--- config.mk ---
export PLATFORM = asap7
export DESIGN_NAME = shift_pipe
export DESIGN_NICKNAME = d
export VERILOG_FILES = /design/src/rtl/shift_pkg.sv /design/src/rtl/shift_stage.sv /design/src/rtl/shift_pipe.sv
export SDC_FILE = /design/constraint.sdc
export NUM_CORES = 1
export LEC_CHECK = 0
export BUFFER_PORTS_ARGS = -buffer_cell BUFx2_ASAP7_75t_R
export CAP_MARGIN = 20
export CORE_UTILIZATION = 30
export CORNER = TC
export DETAILED_ROUTE_END_ITERATION = 10
export SETUP_SLACK_MARGIN = 20.0
export SYNTH_ARGS = -nofsm -noshare
export SYNTH_HDL_FRONTEND = slang
export SYNTH_HIERARCHICAL = 1
export SYNTH_MINIMUM_KEEP_SIZE = 0
export SYNTH_SLANG_ARGS = --single-unit
--- constraint.sdc ---
# times in ps, capacitances in fF
create_clock -name clk -period 450 [get_ports clk]
set_input_delay 90 -clock clk [delete_from_list [all_inputs] [get_ports clk]]
set_output_delay 90 -clock clk [all_outputs]
set_load 0.5 [all_outputs]
--- src/rtl/shift_pkg.sv ---
// Shared definitions for the pipelined barrel shifter: operation mode encodings.
package shift_pkg;

  typedef enum logic [1:0] {
    SHIFT_LSR = 2'b00,
    SHIFT_ASR = 2'b01,
    SHIFT_ROR = 2'b10,
    SHIFT_LSL = 2'b11
  } shift_mode_e;

endpackage

--- src/rtl/shift_stage.sv ---
// One register stage of the shifter: shifts by STEP when its shamt bit is set.
// Every stage holds together on !adv, so backpressure is a single global enable.
module shift_stage
  import shift_pkg::*;
#(
  parameter int WIDTH = 32,
  parameter int TAG_W = 4,
  parameter int STEP  = 1
) (
  input  logic                       clk,
  input  logic                       rst,
  input  logic                       adv,
  input  logic                       valid_i,
  input  logic [WIDTH-1:0]           data_i,
  input  logic [$clog2(WIDTH)-1:0]   shamt_i,
  input  shift_mode_e                mode_i,
  input  logic                       sign_i,
  input  logic [TAG_W-1:0]           tag_i,
  output logic                       valid_o,
  output logic [WIDTH-1:0]           data_o,
  output logic [$clog2(WIDTH)-1:0]   shamt_o,
  output shift_mode_e                mode_o,
  output logic                       sign_o,
  output logic [TAG_W-1:0]           tag_o
);

  localparam int SHAMT_W = $clog2(WIDTH);
  localparam int BIT     = $clog2(STEP);

  logic               valid_q;
  logic [WIDTH-1:0]   data_q, data_d;
  logic [SHAMT_W-1:0] shamt_q;
  shift_mode_e        mode_q;
  logic               sign_q;
  logic [TAG_W-1:0]   tag_q;

  // ASR fills from the operand's original MSB carried in sign_i, not from data_i,
  // because earlier stages may already have replaced data_i's top bit.
  always_comb begin
    data_d = data_i;
    if (shamt_i[BIT]) begin
      unique case (mode_i)
        SHIFT_LSR: data_d = {{STEP{1'b0}}, data_i[WIDTH-1:STEP]};
        SHIFT_ASR: data_d = {{STEP{sign_i}}, data_i[WIDTH-1:STEP]};
        SHIFT_ROR: data_d = {data_i[STEP-1:0], data_i[WIDTH-1:STEP]};
        SHIFT_LSL: data_d = {data_i[WIDTH-1-STEP:0], {STEP{1'b0}}};
        default:   data_d = data_i;
      endcase
    end
  end

  always_ff @(posedge clk) begin
    if (rst) begin
      valid_q <= 1'b0;
      data_q  <= '0;
      shamt_q <= '0;
      mode_q  <= SHIFT_LSR;
      sign_q  <= 1'b0;
      tag_q   <= '0;
    end else if (adv) begin
      valid_q <= valid_i;
      data_q  <= data_d;
      shamt_q <= shamt_i;
      mode_q  <= mode_i;
      sign_q  <= sign_i;
      tag_q   <= tag_i;
    end
  end

  assign valid_o = valid_q;
  assign data_o  = data_q;
  assign shamt_o = shamt_q;
  assign mode_o  = mode_q;
  assign sign_o  = sign_q;
  assign tag_o   = tag_q;

endmodule

--- src/rtl/shift_pipe.sv ---
// Pipelined barrel shifter (LSR/ASR/ROR/LSL), one log2 stage per register, latency SHAMT_W.
// A single advance signal stalls the whole pipe when the output is held; bubbles are kept.
module shift_pipe
  import shift_pkg::*;
#(
  parameter int WIDTH = 32,
  parameter int TAG_W = 4
) (
  input  logic                     clk,
  input  logic                     rst,
  input  logic                     in_valid,
  output logic                     in_ready,
  input  logic [WIDTH-1:0]         in_data,
  input  logic [$clog2(WIDTH)-1:0] in_shamt,
  input  logic [1:0]               in_mode,
  input  logic [TAG_W-1:0]         in_tag,
  output logic                     out_valid,
  input  logic                     out_ready,
  output logic [WIDTH-1:0]         out_data,
  output logic [TAG_W-1:0]         out_tag,
  output logic                     out_zero
);

  localparam int SHAMT_W = $clog2(WIDTH);

  logic               adv;
  logic               valid_a [SHAMT_W+1];
  logic [WIDTH-1:0]   data_a  [SHAMT_W+1];
  logic [SHAMT_W-1:0] shamt_a [SHAMT_W+1];
  shift_mode_e        mode_a  [SHAMT_W+1];
  logic               sign_a  [SHAMT_W+1];
  logic [TAG_W-1:0]   tag_a   [SHAMT_W+1];
  logic               unused_tail;

  assign adv      = !out_valid || out_ready;
  assign in_ready = adv;

  assign valid_a[0] = in_valid;
  assign data_a[0]  = in_data;
  assign shamt_a[0] = in_shamt;
  assign mode_a[0]  = shift_mode_e'(in_mode);
  assign sign_a[0]  = in_data[WIDTH-1];
  assign tag_a[0]   = in_tag;

  for (genvar k = 0; k < SHAMT_W; k++) begin : g_stage
    shift_stage #(
      .WIDTH (WIDTH),
      .TAG_W (TAG_W),
      .STEP  (1 << k)
    ) u_stage (
      .clk     (clk),
      .rst     (rst),
      .adv     (adv),
      .valid_i (valid_a[k]),
      .data_i  (data_a[k]),
      .shamt_i (shamt_a[k]),
      .mode_i  (mode_a[k]),
      .sign_i  (sign_a[k]),
      .tag_i   (tag_a[k]),
      .valid_o (valid_a[k+1]),
      .data_o  (data_a[k+1]),
      .shamt_o (shamt_a[k+1]),
      .mode_o  (mode_a[k+1]),
      .sign_o  (sign_a[k+1]),
      .tag_o   (tag_a[k+1])
    );
  end

  assign out_valid = valid_a[SHAMT_W];
  assign out_data  = data_a[SHAMT_W];
  assign out_tag   = tag_a[SHAMT_W];
  assign out_zero  = ~|data_a[SHAMT_W];

  // Control fields leaving the last stage have no consumer.
  assign unused_tail = ^{shamt_a[SHAMT_W], sign_a[SHAMT_W], 2'(mode_a[SHAMT_W])};

endmodule

After elaboration in Yosys (flattened, before gate mapping) --
Index checks and enable logic that the tools add are counted.
Cells by class: equality and inequality tests 15, multiplexer cells 10, reductions and logical operators 9
Operator list (count):
- $pmux W32 S4 | 5
- $mux W32 | 5
- $reduce_or A32 Y1 | 1
- $eq A2 B2 Y1 const B | 10
- $eq A2 B1 Y1 const B | 5
- $logic_not A2 Y1 | 5
- $logic_not A1 Y1 | 2
- $logic_or A1 B1 Y1 | 1
Storage, ports and cells: flip-flop bits (word level) 217, word-level logic and storage cells 61

Logic depth before layout (Yosys ltp) --
depth after elaboration 3, depth in mapped cells 7, mapped depth without buffers 6

Hierarchy --
Netlist, hierarchy kept.
By module, submodules not included:
- shift_stage at g_stage[0].u_stage | times used 1, cells each 340, area each 39.978 um2
- shift_stage at g_stage[3].u_stage | times used 1, cells each 326, area each 37.821 um2
- shift_stage at g_stage[1].u_stage | times used 1, cells each 308, area each 35.998 um2
- shift_stage at g_stage[2].u_stage | times used 1, cells each 303, area each 35.590 um2
- shift_stage at g_stage[4].u_stage | times used 1, cells each 256, area each 32.557 um2
- shift_pipe | times used 1, cells each 15, area each 1.400 um2

Least setup slack after synthesis --
No wires, ideal clock.
kind input to register, start point input out_ready, end point register g_stage[4].u_stage.data_q[10], library setup time 20.1 ps, arrival 312.9 ps, setup slack 117.0 ps, stages on the path 6, path buffers 3, cells stage by stage INVx1 > NAND2x1 > BUFx6f > BUFx2 > BUFx2 > OA211x2
On the way: cells in the longest elaborated chain, start to end 1
RTL lines:
- from (decl) | RTL line shift_pipe.sv:18 | input logic out_ready,
- $logic_or A1 B1 Y1 | RTL line shift_pipe.sv:35 | assign adv = !out_valid || out_ready;
- via in_ready | RTL line shift_pipe.sv:12 | output logic in_ready,
- to (signal assigned) | RTL line shift_stage.sv:62 | data_q <= data_d;
- to (decl) | RTL line shift_stage.sv:31 | logic [WIDTH-1:0] data_q, data_d;
The timed path passes the listed nets, and every way through them passes these cells. A chain may end at the register's enable or synchronous reset.

Worst setup path after layout --
start point register g_stage[4].u_stage.valid_q, end point output in_ready
On the way: cells in the longest elaborated chain, start to end 2
RTL lines:
- from (decl) | RTL line shift_stage.sv:30 | logic valid_q;
- from (signal assigned) | RTL line shift_stage.sv:61 | valid_q <= valid_i;
- $logic_not A1 Y1 | RTL line shift_pipe.sv:35
- $logic_or A1 B1 Y1 | RTL line shift_pipe.sv:35
- to (decl) | RTL line shift_pipe.sv:12
Every way passes these cells.

==> insert_results.sql <==
INSERT INTO impl_metrics (metric_group, metric, value, unit) VALUES
('worst_setup_path', 'worstSetupStartpointType', 'register', ''),
('die', 'dieArea', '680', 'sq um'),
('grt', 'vias_in_the_first_global_route', '10900', ''),
('synthesis', 'ys_warnings', '37', ''),
('placed_design', 'buffer_ports.inserted', '85', ''),
('worst_setup_path', 'worst-path-max-fanout', '81', ''),
('cts', 'cts_tree', 'built', ''),
('cts', 'clock_tree.htree_level_count', '1', ''),
('final_layout', 'final_net_count', '1521', ''),
('grt', 'grt_max_degree', '82', ''),
('grt', 'groute.usage.overall', '0.0640', ''),
('power', 'max_ir_drop_vdd', '2.64', 'mV'),
('cts', 'cts-root-buf', 'BUFx8', ''),
('worst_setup_path', 'reg2regPathDepth', '7', ''),
('worst_hold_path', 'holdCritPathClass', 'primary input to register', ''),
('timing', 'max_transition_margin', '0.331', ''),
('job', 'cap_viol_max_count', '0', ''),
('worst_setup_path', 'slack_of_the_worst_reg_to_reg_path', '97', 'ps'),
('cts', 'clkSlewWorstSetupHoldPaths', '15', 'ps'),
('grt', 'grt_util_m2', '0.163', ''),
('timing', 'layout_min_cycle_time', '410', 'ps'),
('grt', 'grt-busiest-layer', 'M2', ''),
('die', 'die_width', '26.1', 'um'),
('cts', 'cts_made_buffers', '14', ''),
('placed_design', 'hpwl', '2620', 'um'),
('timing', 'fin_ws', '40.0', 'ps'),
('grt', 'gr-total-overflow', '0', ''),
('worst_setup_path', 'regToRegEndpoint', 'g_stage[2].u_stage/data_o[30]', ''),
('die', 'boundaryPins', '86', ''),
('timing', 'setup-violations-final', '0', ''),
('worst_setup_path', 'timing.critical_path.arrival', '320', 'ps'),
('grt', 'grt_first_pass_wirelength', '5770', 'um'),
('worst_hold_path', 'timing.hold.worst_endpoint', 'g_stage[0].u_stage/tag_o[3]', ''),
('placed_design', 'routabilityCongestion', '0.547', ''),
('final_layout', 'n_antenna_cell', '0', ''),
('route', 'remaining_drc_errors', '0', ''),
('synthesis', 'synth.net_count', '1523', ''),
('route', 'm4_wirelength', '252', 'um'),
('final_layout', 'layout-area-overhead-vs-synth', '4.71', '%'),
('route', 'firstDrtPassIters', '4', ''),
('worst_setup_path', 'timing_worst_setup_path_type', 'register to output port', ''),
('route', 'dr_total_vias', '12300', ''),
('die', 'rows', '88', ''),
('power', 'power_per_cell_area', '7220', 'nW/um^2'),
('final_layout', 'drive_above_1_share', '0.383', ''),
('die', 'die_h', '26.1', 'um'),
('worst_setup_path', 'required_time_reported_for_the_critical_path_endpoint', '360', 'ps'),
('cts', 'post_cts_setup_buffers', '0', ''),
('route', 'm2_wire_length', '1650', 'um'),
('worst_setup_path', 'critical_register_to_register_path_startpoint', 'g_stage[4].u_stage/valid_o', ''),
('worst_hold_path', 'worstHoldStart', 'in_tag[3]', ''),
('cts', 'clk-insertion-delay-late', '83', 'ps'),
('cts', 'quantity_of_gates_resized_following_cts', '0', ''),
('die', 'core_area', '571', 'sq um'),
('grt', 'grt.m3_usage', '0.124', ''),
('timing', 'hold_slack', '39.2', 'ps'),
('timing', 'fin_tns_setup', '0', 'ps'),
('worst_setup_path', 'setup.worst_path.end_class', 'output port', ''),
('timing', 'fin_skew', '7.49', 'ps'),
('route', 'drt_iter0_markers', '364', ''),
('timing', 'slew_violations', '0', ''),
('route', 'route.detailed.vias_per_inst', '7.41', ''),
('synthesis', 'netlist_instances', '1476', ''),
('timing', 'min_period_over_period', '0.911', ''),
('cts', 'cts_sinks', '207', ''),
('power', 'power.leakage', '174', 'nW'),
('synthesis', 'syn-cell-area', '174', 'sq um'),
('route', 'wl_m3', '1740', 'um'),
('timing', 'rsz0062_at_grt', 'false', ''),
('final_layout', 'finish.instance_area', '182', 'sq um'),
('timing', 'finalHoldViolations', '0', ''),
('synthesis', 'synth.avg_cell_area', '0.118', 'sq um'),
('route', 'avgRoutedWirePerCell', '2.24', 'um'),
('route', 'drt_wl_total', '3720', 'um'),
('placed_design', 'detailed_place.area', '176', 'sq um'),
('grt', 'grt_util_m4', '0.0139', ''),
('worst_hold_path', 'worstHoldPathCells', '2', ''),
('status', 'status', 'finished clean', ''),
('timing', 'max_clock_freq', '2440', 'MHz'),
('route', 'antenna_left', '0', ''),
('timing', 'tightestPinTransition', '214', 'ps'),
('cts', 'maximum_buffer_depth_of_the_clock_tree', '3', ''),
('cts', 'cts_hold_repair.buffers', '0', ''),
('placed_design', 'dp_worst_setup_slack', '59.5', 'ps'),
('die', 'initial_core_util', '0.304', ''),
('final_layout', 'fill_cells', '2619', '');
-- where the power goes --
group | switching [mW] | total (mW) | internal [mW]
logic | 0.120 | 0.240 | 0.119
clock network | 0.204 | 0.472 | 0.268
registers | 0.0123 | 0.603 | 0.591
-- worst max path at each step --
| stage | from | to | cells past startpoint |
|---|---|---|---|
| after floorplan | out_ready | g_stage[3].u_stage/data_o[25] | 6 |
| after global placement | out_ready | g_stage[2].u_stage/data_o[31] | 8 |
| after detailed placement | out_ready | g_stage[2].u_stage/data_o[31] | 8 |
| after CTS | g_stage[4].u_stage/valid_o | in_ready | 4 |
| after global routing | g_stage[4].u_stage/valid_o | in_ready | 4 |
| final | g_stage[4].u_stage/valid_o | in_ready | 4 |
-- registers in the layout, indices dropped and copies added (netlist names) --
register / cells
g_stage.u_stage/data_o: 160
g_stage.u_stage/mode_o: 8
g_stage.u_stage/shamt_o: 10
g_stage.u_stage/sign_o: 4
g_stage.u_stage/tag_o: 20
g_stage.u_stage/valid_o: 5
-- worst max-delay path, cell delays in order (launching register included) --
cell and delay (ps):
DFFHQNx1 57, INVx1 20, NAND2x2 31, BUFx10 40, BUFx2 42
-- per-layer routing --
layer	vias to the layer above	share of wire
M1	5028	-
M2	6679	0.44
M3	523	0.47
M4	59	0.068
M5	0	0.018
M6	0	0
M7	-	0
-- layout make-up --
cell class                 count  area (sq um)  area share
multi-input combinational    885          89.9       0.494
sequential                   207          60.4       0.332
inverter                     254          11.4      0.0628
timing repair buffer         112          8.97      0.0493
clock buffer                  21          5.66      0.0311
tap                          176          5.13      0.0282
clock inverter                 3         0.496     0.00272
-- per-stage QoR --
step / total power, mW / cells / util
floorplan: 0.829 / 1476 / -
global placement: 0.859 / 1634 / 0.308
detailed placement: 0.860 / 1634 / 0.308
CTS: 1.32 / 1658 / 0.319
global route: 1.35 / 1658 / 0.319
finish: 1.31 / 1658 / 0.319
-- placed cells by master, fill, tap and decap left out, types with 9 or more instances in the layout --
master	n
INVx1	243
DFFHQNx1	207
AO21x1	158
OA211x2	146
OA21x2	133
BUFx2	85
AND2x2	77
AND3x1	76
OR3x1	64
NAND2x1	54
AND4x1	25
AO221x1	23
OR2x2	22
BUFx3	22
NOR2x1	17
AOI21x1	17
OAI21x1	16
BUFx16f	12
AO31x2	9
Power figures use the tool's default switching activity.
